## src/rtl/tug_playfield.sv

```systemverilog
// Tug-of-war light bar: conditions the two player keys into one-cycle press
// pulses and moves a single lit position toward the pressing player's edge.
module tug_playfield #(
    parameter int N_LIGHTS    = 9,
    parameter int SYNC_STAGES = 2
) (
    input  logic                clk,
    input  logic                reset,
    input  logic                L,
    input  logic                R,
    input  logic                midreset,
    output logic [N_LIGHTS-1:0] leds,
    output logic                edge_l,
    output logic                edge_r,
    output logic                l_press,
    output logic                r_press,
    output logic                locked
);

    localparam int            PW   = $clog2(N_LIGHTS);
    localparam logic [PW-1:0] CTR  = PW'((N_LIGHTS - 1) / 2);
    localparam logic [PW-1:0] MAXP = PW'(N_LIGHTS - 1);

    typedef enum logic {
        PLAY,
        LOCK
    } state_t;

    logic [SYNC_STAGES-1:0] r_l_sync;
    logic [SYNC_STAGES-1:0] r_r_sync;
    logic                   r_l_hist;
    logic                   r_r_hist;
    logic                   r_l_press;
    logic                   r_r_press;
    logic                   w_l_rise;
    logic                   w_r_rise;

    logic [PW-1:0]          r_pos;
    state_t                 r_state;
    logic                   r_locked;

    // Synchronisers and history flops come out of reset at 1, so a key that
    // is held through reset looks already pressed and yields no pulse.
    // NOTE: sequential state uses non-blocking assignments only; blocking
    // here would let later flops see this cycle's new value and collapse the chain.
    always_ff @(posedge clk or negedge reset) begin
        if (!reset) begin
            r_l_sync  <= '1;
            r_r_sync  <= '1;
            r_l_hist  <= 1'b1;
            r_r_hist  <= 1'b1;
            r_l_press <= 1'b0;
            r_r_press <= 1'b0;
        end else begin
            r_l_sync  <= {r_l_sync[SYNC_STAGES-2:0], L};
            r_r_sync  <= {r_r_sync[SYNC_STAGES-2:0], R};
            r_l_hist  <= r_l_sync[SYNC_STAGES-1];
            r_r_hist  <= r_r_sync[SYNC_STAGES-1];
            r_l_press <= w_l_rise;
            r_r_press <= w_r_rise;
        end
    end

    assign w_l_rise = r_l_sync[SYNC_STAGES-1] & ~r_l_hist;
    assign w_r_rise = r_r_sync[SYNC_STAGES-1] & ~r_r_hist;

    // midreset outranks everything, including a press sampled on the same edge.
    always_ff @(posedge clk or negedge reset) begin
        if (!reset) begin
            r_pos    <= CTR;
            r_state  <= PLAY;
            r_locked <= 1'b0;
        end else if (midreset) begin
            r_pos    <= CTR;
            r_state  <= PLAY;
            r_locked <= 1'b0;
        end else if (r_state == PLAY) begin
            if (r_l_press && !r_r_press) begin
                if (r_pos == MAXP) begin
                    r_state  <= LOCK;
                    r_locked <= 1'b1;
                end else begin
                    r_pos <= r_pos + PW'(1);
                end
            end else if (r_r_press && !r_l_press) begin
                if (r_pos == '0) begin
                    r_state  <= LOCK;
                    r_locked <= 1'b1;
                end else begin
                    r_pos <= r_pos - PW'(1);
                end
            end
        end
    end

    assign leds    = {{(N_LIGHTS-1){1'b0}}, 1'b1} << r_pos;
    assign edge_l  = leds[N_LIGHTS-1];
    assign edge_r  = leds[0];
    assign l_press = r_l_press;
    assign r_press = r_r_press;
    assign locked  = r_locked;

endmodule

```

## config.mk

```make
export PLATFORM = ihp-sg13g2
export DESIGN_NAME = tug_playfield
export DESIGN_NICKNAME = d
export VERILOG_FILES = /design/src/rtl/tug_playfield.sv
export SDC_FILE = /design/constraint.sdc
export NUM_CORES = 1
export LEC_CHECK = 0
export BUFFER_PORTS_ARGS = -buffer_cell sg13g2_buf_2
export CAP_MARGIN = 10
export CORE_AREA = 25 25 88 91
export DETAILED_ROUTE_END_ITERATION = 8
export DIE_AREA = 0 0 113 116
export MAX_ROUTING_LAYER = Metal4
export SYNTH_ARGS = -nofsm -noshare
export SYNTH_HDL_FRONTEND = slang
export SYNTH_SLANG_ARGS = --single-unit
```

## constraint.sdc

```tcl
create_clock -name clk -period 2.8 [get_ports clk]
set_clock_uncertainty 0.2 [all_clocks]
set_input_delay 0.28 -clock clk [delete_from_list [all_inputs] [get_ports clk]]
set_output_delay 0.28 -clock clk [all_outputs]
set_load 0.01 [all_outputs]
```

==> results of run 1 <==
## final cells by class
cell class	count	area (sq um)	area share, %
inverter	5	27.22	1.951
clock buffer	3	27.22	1.951
multi-input combinational	47	460.9	33.03
sequential	14	685.8	49.15
timing repair buffer	21	194.1	13.91
## final timing paths
| check | from | endpoint | slack [ns] | depth (start not counted) |
|---|---|---|---|---|
| min in group asynchronous | reset | r_pos[0]$_DFFE_PN0P_ | 0.14 | 1 |
| setup reg to reg | r_pos[3]$_DFFE_PN0P_ | r_pos[3]$_DFFE_PN0P_ | 1.51 | 5 |
| setup / recovery | r_pos[0]$_DFFE_PN0P_ | leds[0] | 1.30 | 4 |
| hold / removal | r_r_sync[0]$_DFF_PN1_ | r_r_sync[1]$_DFF_PN1_ | 0.0004 | 0 |
| max in group asynchronous | reset | r_l_hist$_DFF_PN1_ | 1.99 | 2 |
| hold reg to reg | r_r_sync[0]$_DFF_PN1_ | r_r_sync[1]$_DFF_PN1_ | 0.0004 | 0 |
## placed cells by master (no fill, tap or decap)
cell,synthesis,layout
nor2_1,10,10
nand2b_1,7,7
a21oi_2,1,1
nor4_1,1,1
xnor2_1,4,4
inv_1,5,5
dlygate4sd3_1,0,1
mux2_1,1,1
nor3_1,4,4
a21oi_1,3,3
a22oi_1,1,1
dfrbpq_1,14,14
nand2_1,3,3
nor2b_2,1,1
nand3_1,1,1
a21o_1,1,1
buf_1,3,2
and2_1,2,2
nor2b_1,5,5
buf_2,1,21
a221oi_1,2,2
## report_power, final
| part | total (mW) | switching, mW | internal [mW] |
|---|---|---|---|
| sequential | 0.294 | 0.0109 | 0.283 |
| combinational | 0.0669 | 0.0343 | 0.0326 |
| clock | 0.0584 | 0.0367 | 0.0216 |
## cell families (layout without fill, tap and decap cells)
kind of cell	after synthesis	in the layout
simple gates	34	34
flops	14	14
buf+inv	9	29
xor+xnor	4	4
compound gates	8	8
mux	1	1
## stage by stage
| stage | power, mW | worst slack, ns | area (sq um) | util, % |
|---|---|---|---|---|
| after floorplan | 0.3398 | 1.558 | 1205 | - |
| after global placement | 0.3650 | 1.535 | 1352 | 33.71 |
| after detailed placement | 0.3663 | 1.503 | 1352 | 33.71 |
| after CTS | 0.4225 | 1.282 | 1379 | 34.39 |
| after global routing | 0.4393 | 1.187 | 1395 | 34.80 |
| final | 0.4193 | 1.305 | 1395 | 34.80 |
## per-layer routing
layer | GRT usage, % | share of wire, % | routed length [um]
Metal2 | 5.837 | 54 | 1164
Metal3 | 3.863 | 43 | 941
Metal4 | 0 | 2.8 | 60
Metal5 | - | 0 | 0
## repair_timing
item,4_1_cts,5_1_grt
setup buffers,0,0
hold buffers,0,1
endpoints found under the hold margin,0,1
## flip-flops by register name, indices dropped and copies added (netlist names)
| signal | cells |
|---|---|
| r_pos | 4 |
| r_r_hist | 1 |
| r_press | 1 |
| l_press | 1 |
| r_l_sync | 2 |
| r_l_hist | 1 |
| locked | 1 |
| r_state | 1 |
| r_r_sync | 2 |
==> impl_metrics.csv, run 1 <==
group,metric,value,unit
critical_path,required,2.32,ns
synth,synth_area,0.001205,sq mm
critical_path,path_delay_family,"simple AND/OR/NAND/NOR gates",
clock_tree,clk_path_buf_depth,2,
clock_tree,clock-sinks,14,
clock_tree,insertion_delay,0.17,ns
synth,synth_comb_area_leader,"simple AND/OR/NAND/NOR gates",
placed_design,port_buffers,18,
layout,layout-drive-gt1-share,25.56,%
sta,tns,0,ns
layout,area_growth,15.81,%
synth,ys_warn_count,1,
route,finalWirelength,2.165,mm
floorplanning,ioPinCount,19,
route,drt_iter0_drc,33,
grt,gr-total-overflow,0,
clock_tree,root_buffer,"buf_2",
synth,ys.flop_type,"dfrbpq_1",
sta,slew_headroom,92.25,%
sta,post-route-min-period,1.495,ns
clock_tree,numCtsBuffers,3,
critical_path,worstPathArrival,1.02,ns
synth,yosysTopAreaCell,"dfrbpq_1",
floorplanning,die_w,113,um
critical_path,cp.buffers_inverters,1,
grt,grt_pass1_vias,517,
grt,grt_max_degree,9,
synth,synth_seq_cells,14,
power_and_ir_drop,cellPowerDensity,300.5,mW/mm^2
grt,grt_use_total,3.283,%
critical_path,critical_path.cell_chain,"nor2_1 -> and2_1 -> nor2b_1 -> buf_2",
sta,finalCritPeriodShare,53.40,%
route,vias,521,
layout,fin_nets,97,
critical_path,setup.worst_path.class,"reg -> out",
floorplanning,taps,0,
route,wire_per_inst,24.06,um
route,firstDrtPassIters,4,
power_and_ir_drop,vdd_drop_max,2.174,mV
critical_path,cpPeakStageDelay,0.26,ns
sta,rsz0062_at_grt,"no",
synth,yosysMostFrequentCell,"dfrbpq_1",
outcome,outcome,"finished clean",
placed_design,gp_congestion,0.5930,
synth,syn_nets,75,
sta,drv_fanout,0,
layout,n_antenna_cell,0,
clock_tree,ctsResizeCount,0,
grt,antenna_found_initial,0,
route,via_per_inst,5.789,
synth,yosysUniqueCellTypes,20,
synth,netlist_instances,70,
floorplanning,row_count,17,
synth,synth-simple-area-share,24.10,%
layout,final_cells,90,
placed_design,hpwl,1.726,mm
synth,synth_compound_area_share,7.828,%
floorplanning,die_y,116,um
job,drv_cap,0,
floorplanning,dieArea,0.01311,sq mm
synth,synth_common_cells,"dfrbpq_1 (14), nor2_1 (10), nand2b_1 (7), inv_1 (5), nor2b_1 (5)",
sta,timing.fmax,0.6688,GHz
sta,hold_ws,0.0004169,ns
sta,worst_slew_pin_slew,0.1943,ns
sta,slew_violations,0,
synth,synth-xor-area-share,4.819,%
clock_tree,htreeDepth,1,
sta,finalSetupViolCount,0,
synth,synthMuxAreaShare,1.506,%
synth,yosys-top-cells-area,"dfrbpq_1 (57%), nor2_1 (6.0%), nand2b_1 (5.3%)",
route,antenna_left,0,
sta,final_hold_viol_count,0,
floorplanning,initial_core_util,30.05,%
critical_path,start_kind,"flop",
floorplanning,core-area,0.004010,sq mm
placed_design,place_inst,86,
power_and_ir_drop,p_leak,169.7,nW
route,drc,0,
clock_tree,path_clk_slew,0.07,ns
synth,syn_avg_cell_area,17.21,sq um
worst_hold_path,hp-class,"reg -> reg",
layout,fill_cells,262,
synth,ys_seq_area_share,56.93,%
synth,synth_top_area_share,56.93,%
critical_path,critPathMaxFanout,8,
critical_path,end_kind,"output port",
grt,grt_pass1_wl,3.348,mm
clock_tree,tritoncts,"built",
critical_path,cp_slowest_cell,"dfrbpq_1",
(Power assumes the default switching activity.)
==> inputs of run 2 (changes only) <==
==> constraint.sdc (replaced) <==
create_clock -name clk -period 1.4 [get_ports clk]
set_clock_uncertainty 0.2 [all_clocks]
set_input_delay 0.14 -clock clk [delete_from_list [all_inputs] [get_ports clk]]
set_output_delay 0.14 -clock clk [all_outputs]
set_load 0.01 [all_outputs]
==> run 2 against run 1 <==
Against the previous run: cell area grew 3.8%; count of clock-buffer cells in the layout is the same; final cell count is 3.3% higher; critical endpoint unchanged; largest power group unchanged; largest cell class unchanged.
==> impl_metrics.csv, run 2 (synthesis gave the netlist of run 1 again) <==
group,metric,value,unit
grt,gr-total-overflow,0,
critical_path,cp-startpoint,"r_pos[0]$_DFFE_PN0P_",
route,vias,514,
critical_path,end_kind,"output port",
sta,worst_slew_pin_slew,0.2073,ns
clock_tree,insertion_delay,0.17,ns
floorplanning,dieArea,0.01311,sq mm
critical_path,r2r_end,"r_pos[1]$_DFFE_PN0P_",
route,wire_per_inst,22.12,um
placed_design,gp_congestion,0.5934,
layout,final_util,36.11,%
layout,final_common_cell,"buf_2",
grt,grt_pass1_vias,537,
layout,fin_nets,100,
floorplanning,row_count,17,
critical_path,cp_slowest_cell,"dfrbpq_2",
critical_path,cpPeakStageDelay,0.24,ns
floorplanning,die_w,113,um
grt,grt_max_degree,9,
floorplanning,die_y,116,um
layout,n_antenna_cell,0,
sta,finalCritPeriodShare,90.28,%
floorplanning,taps,0,
clock_tree,root_buffer,"buf_2",
sta,slew_headroom,91.73,%
grt,grt_pass1_wl,3.362,mm
sta,rsz0062_at_grt,"no",
layout,regMostFlops,"r_pos",
worst_hold_path,hp-class,"reg -> reg",
route,wl_metal2,1.101,mm
layout,top_regs,"r_pos (4), r_l_sync (2), r_r_sync (2)",
critical_path,rr_worst_depth,5,
power_and_ir_drop,vdd_drop_max,3.107,mV
clock_tree,clock-sinks,14,
critical_path,critPathMaxFanout,8,
clock_tree,clk_path_buf_depth,2,
critical_path,cp.buffers_inverters,1,
layout,largest_reg_flops,4,
floorplanning,core-area,0.004010,sq mm
placed_design,hpwl,1.616,mm
sta,post-route-min-period,1.264,ns
critical_path,start_kind,"flop",
critical_path,setup.worst_path.class,"reg -> out",
critical_path,endpoint,"leds[0]",
critical_path,critical_path.cell_chain,"nor2_1 -> and2_2 -> nor2b_1 -> buf_2",
grt,antenna_found_initial,0,
floorplanning,initial_core_util,30.05,%
route,finalWirelength,2.057,mm
outcome,outcome,"finished clean",
clock_tree,path_clk_slew,0.07,ns
route,antenna_left,0,
power_and_ir_drop,cellPowerDensity,584.2,mW/mm^2
route,via_per_inst,5.527,
critical_path,path_delay_family,"simple AND/OR/NAND/NOR gates",
layout,area_growth,20.18,%
power_and_ir_drop,total_power,845.9,uW
layout,layout-drive-gt1-share,26.88,%
grt,grt_use_total,3.283,%
placed_design,port_buffers,18,
clock_tree,htreeDepth,1,
sta,final_hold_viol_count,0,
sta,drv_fanout,0,
sta,slew_violations,0,
power_and_ir_drop,p_leak,167.1,nW
route,drc,0,
clock_tree,tritoncts,"built",
floorplanning,ioPinCount,19,
critical_path,worstPathArrival,0.92,ns
route,metal3WireLength,929,um
layout,design_area,0.001448,sq mm
critical_path,worstReg2RegStart,"l_press$_DFF_PN0_",
critical_path,required,1.06,ns
clock_tree,post-cts-setup-buffers,0,
route,dr_wl_metal4,26,um
critical_path,r2r_slack,0.14,ns
placed_design,place_area,0.001352,sq mm
route,firstDrtPassIters,4,
sta,timing.fmax,0.7912,GHz
job,drv_cap,0,
critical_path,cp.depth,4,
sta,tns,0,ns
clock_tree,numCtsBuffers,3,
layout,final_cell_mix,"buf_2 (21), dfrbpq_1 (13), nor2_1 (10), nand2b_1 (7)",
route,drt_iter0_drc,26,
sta,finalSetupViolCount,0,
sta,hold_ws,0.003642,ns
==> run 2: cell count changes in the layout (fill, tap and decap cells not counted) <==
cell,previous run,this run
dfrbpq_1,14,13
and2_2,0,1
dfrbpq_2,0,1
dlygate4sd3_1,1,4
and2_1,2,1
==> run 2: cell type report <==
class / count / area (sq um)
Multi-Input combinational cell: 47 / 462.7
Fill cell: 262 / 2562
Timing Repair Buffer: 24 / 243.1
Inverter: 5 / 27.22
Sequential cell: 14 / 687.7
Clock buffer: 3 / 27.22
==> run 2: routing by layer <==
layer	global-route usage (%)	part of all wire [%]
Metal4	0	1.3
Metal3	4.059	45
Metal5	-	0
Metal2	5.591	54
==> run 2: worst reg2reg max path, stage by stage (launching register included) <==
cell      delay (ns)
dfrbpq_1        0.23
nor2b_2         0.16
xnor2_1         0.15
a221oi_1        0.24
xnor2_1         0.14
nor2_1          0.05
==> run 2: what timing repair did <==
| item | CTS | global route |
|---|---|---|
| resized for setup | 0 | 2 |
| hold buffers | 3 | 1 |
| endpoints found under the setup margin | 0 | 4 |
| endpoints found under the hold margin | 7 | 6 |
==> run 2: worst min-delay path by stage <==
stage                                      from                     to  slack (ns)  cells after the start
after detailed placement  r_r_sync[0]$_DFF_PN1_  r_r_sync[1]$_DFF_PN1_       -0.01                      0
after global placement    r_r_sync[0]$_DFF_PN1_  r_r_sync[1]$_DFF_PN1_       -0.02                      0
after global routing      r_r_sync[0]$_DFF_PN1_  r_r_sync[1]$_DFF_PN1_        0.01                      0
after CTS                                 reset   r_pos[0]$_DFFE_PN0P_       0.001                      1
after floorplan           r_l_sync[0]$_DFF_PN1_  r_l_sync[1]$_DFF_PN1_       -0.02                      0
final                     r_r_sync[0]$_DFF_PN1_  r_r_sync[1]$_DFF_PN1_       0.004                      0
==> run 2: metrics by stage <==
stage	cells	setup WS, ns
after detailed placement	86	0.1622
after global placement	86	0.1633
after CTS	92	0.04207
after global routing	93	0.01673
final	93	0.1360
after floorplan	70	0.2127
==> run 2: report_power, final <==
group / switching (mW) / internal [mW]
Combinational: 0.0695 / 0.0706
Sequential: 0.0218 / 0.567
Clock: 0.0732 / 0.0431
Total: 0.165 / 0.681
==> inputs of run 3 (changes only) <==
==> constraint.sdc (replaced) <==
create_clock -name clk -period 1.2 [get_ports clk]
set_clock_uncertainty 0.2 [all_clocks]
set_input_delay 0.12 -clock clk [delete_from_list [all_inputs] [get_ports clk]]
set_output_delay 0.12 -clock clk [all_outputs]
set_load 0.01 [all_outputs]
==> run 3 against run 2 <==
Against the previous run: cell area grew 11%; critical endpoint is now leds[1]; global-route usage did not move; highest routed layer unchanged; critical path depth rose by 1; utilization up 4.0 points; via count grew 8.6%; combinational power grew 56%; final cell count up 12%.
==> impl_metrics.csv, run 3 (synthesis gave the netlist of run 1 again) <==
group,metric,value,unit
outcome,outcome,"finished clean",
route,wire_per_inst,23.32,um
sta,timing.fmax,0.8431,GHz
clock_tree,clk_path_buf_depth,2,
grt,busiest_layer,"Metal2",
clock_tree,clock-sinks,14,
grt,grt_pass1_vias,552,
grt,antenna_found_initial,0,
route,drc,0,
layout,layout-drive-gt1-share,41.35,%
route,via_per_inst,5.365,
route,finalWirelength,2.425,mm
route,drt_iter0_drc,20,
clock_tree,insertion_delay,0.17,ns
layout,fin_nets,111,
critical_path,cp.buffers_inverters,3,
sta,slew_headroom,92.87,%
sta,drv_fanout,0,
floorplanning,initial_core_util,30.05,%
clock_tree,numCtsBuffers,3,
floorplanning,die_y,116,um
critical_path,worstPathArrival,0.87,ns
critical_path,required,0.88,ns
critical_path,critPathMaxFanout,7,
critical_path,end_kind,"output port",
critical_path,cp_slowest_cell,"dfrbpq_2",
placed_design,gp_congestion,0.5917,
sta,fin_ws,0.01394,ns
floorplanning,dieArea,0.01311,sq mm
layout,final_cell_mix,"buf_2 (24), dfrbpq_1 (9), nor2_1 (7), buf_1 (7)",
floorplanning,die_w,113,um
route,firstDrtPassIters,4,
job,drv_cap,0,
grt,grt_pass1_wl,3.398,mm
layout,area_growth,33.43,%
critical_path,critical_path.cell_chain,"buf_4 -> buf_8 -> nand2b_2 -> nor2_2 -> buf_2",
grt,grt_use_total,3.283,%
clock_tree,path_clk_slew,0.07,ns
route,antenna_left,0,
clock_tree,root_buffer,"buf_2",
critical_path,cpPeakStageDelay,0.21,ns
layout,regMostFlops,"r_pos",
sta,slew_violations,0,
floorplanning,taps,0,
power_and_ir_drop,total_power,1.037,mW
worst_hold_path,hp-class,"reg -> reg",
sta,post-route-min-period,1.186,ns
layout,n_antenna_cell,0,
sta,finalCritPeriodShare,98.84,%
placed_design,place_inst,92,
grt,use_metal3,3.919,%
grt,gr-total-overflow,0,
layout,final_cells,104,
power_and_ir_drop,p_leak,158.4,nW
sta,final_hold_viol_count,0,
critical_path,start_kind,"flop",
placed_design,dpl_worst_slack,-0.007227,ns
route,vias,558,
sta,finalSetupViolCount,0,
floorplanning,ioPinCount,19,
critical_path,path_delay_family,"buffers and inverters",
placed_design,hpwl,1.746,mm
grt,grtUsagemetal2,5.767,%
power_and_ir_drop,vdd_drop_max,4.366,mV
floorplanning,row_count,17,
floorplanning,core-area,0.004010,sq mm
clock_tree,tritoncts,"built",
grt,grt_max_degree,9,
layout,final_common_cell,"buf_2",
placed_design,port_buffers,18,
layout,top_regs,"r_pos (4), r_l_sync (2), r_r_sync (2)",
critical_path,setup.worst_path.class,"reg -> out",
grt,use_metal4,0,%
layout,largest_reg_flops,4,
clock_tree,htreeDepth,1,
power_and_ir_drop,cellPowerDensity,644.9,mW/mm^2
sta,worst_slew_pin_slew,0.1788,ns
sta,rsz0062_at_grt,"yes",
run 3: worst paths after layout:
| path | end | slack (ns) | cells after the start | start |
|---|---|---|---|---|
| max | leds[1] | 0.01 | 5 | r_pos[3]$_DFFE_PN0P_ |
| max reg2reg | r_pos[3]$_DFFE_PN0P_ | 0.02 | 5 | r_press$_DFF_PN0_ |
| min in group asynchronous | r_pos[0]$_DFFE_PN0P_ | 0.34 | 2 | reset |
| min | r_r_sync[1]$_DFF_PN1_ | 0.004 | 0 | r_r_sync[0]$_DFF_PN1_ |
| min reg2reg | r_r_sync[1]$_DFF_PN1_ | 0.004 | 0 | r_r_sync[0]$_DFF_PN1_ |
| max in group asynchronous | r_state$_DFF_PN0_ | 0.26 | 3 | reset |
run 3: power breakdown:
| group | internal, mW | switching (mW) |
|---|---|---|
| clock network | 0.0504 | 0.0876 |
| logic | 0.109 | 0.109 |
| registers | 0.665 | 0.0159 |
| total | 0.824 | 0.213 |
run 3: cell type report:
type                    instances  area (sq um)
clock buffers                   3         27.22
fillers                       256          2402
inverters                       5         27.22
multi-input cells              47         499.0
flip-flops and latches         14         694.9
repair buffers                 35         359.3
run 3: through the flow:
stage / setup TNS [ns] / hold slack [ns] / util (%) / cell area, sq um
2_1_floorplan: 0 / -0.02916 / - / 1205
3_3_place_gp: 0 / -0.01540 / 34.84 / 1397
3_5_place_dp: -0.007227 / -0.01578 / 34.84 / 1397
4_1_cts: 0 / 0.004762 / 38.01 / 1524
5_1_grt: -0.2386 / 0.006065 / 40.09 / 1608
6_report: 0 / 0.003982 / 40.09 / 1608
run 3: what timing repair did:
item                                   4_1_cts  5_1_grt
setup buffers                                1        4
endpoints found under the hold margin       13        0
resized for setup                            7       14
cloned                                       0        0
pin swaps                                    3        9
setup endpoints to repair                   11       10
hold buffers                                 4        0
run 3: routing by layer:
layer | part of all wire, % | vias up | wire length [um]
Metal5 | 0 | - | 0
Metal4 | 2.1 | 0 | 50
Metal3 | 40 | 9 | 960
Metal2 | 58 | 243 | 1414
Metal1 | - | 306 | -
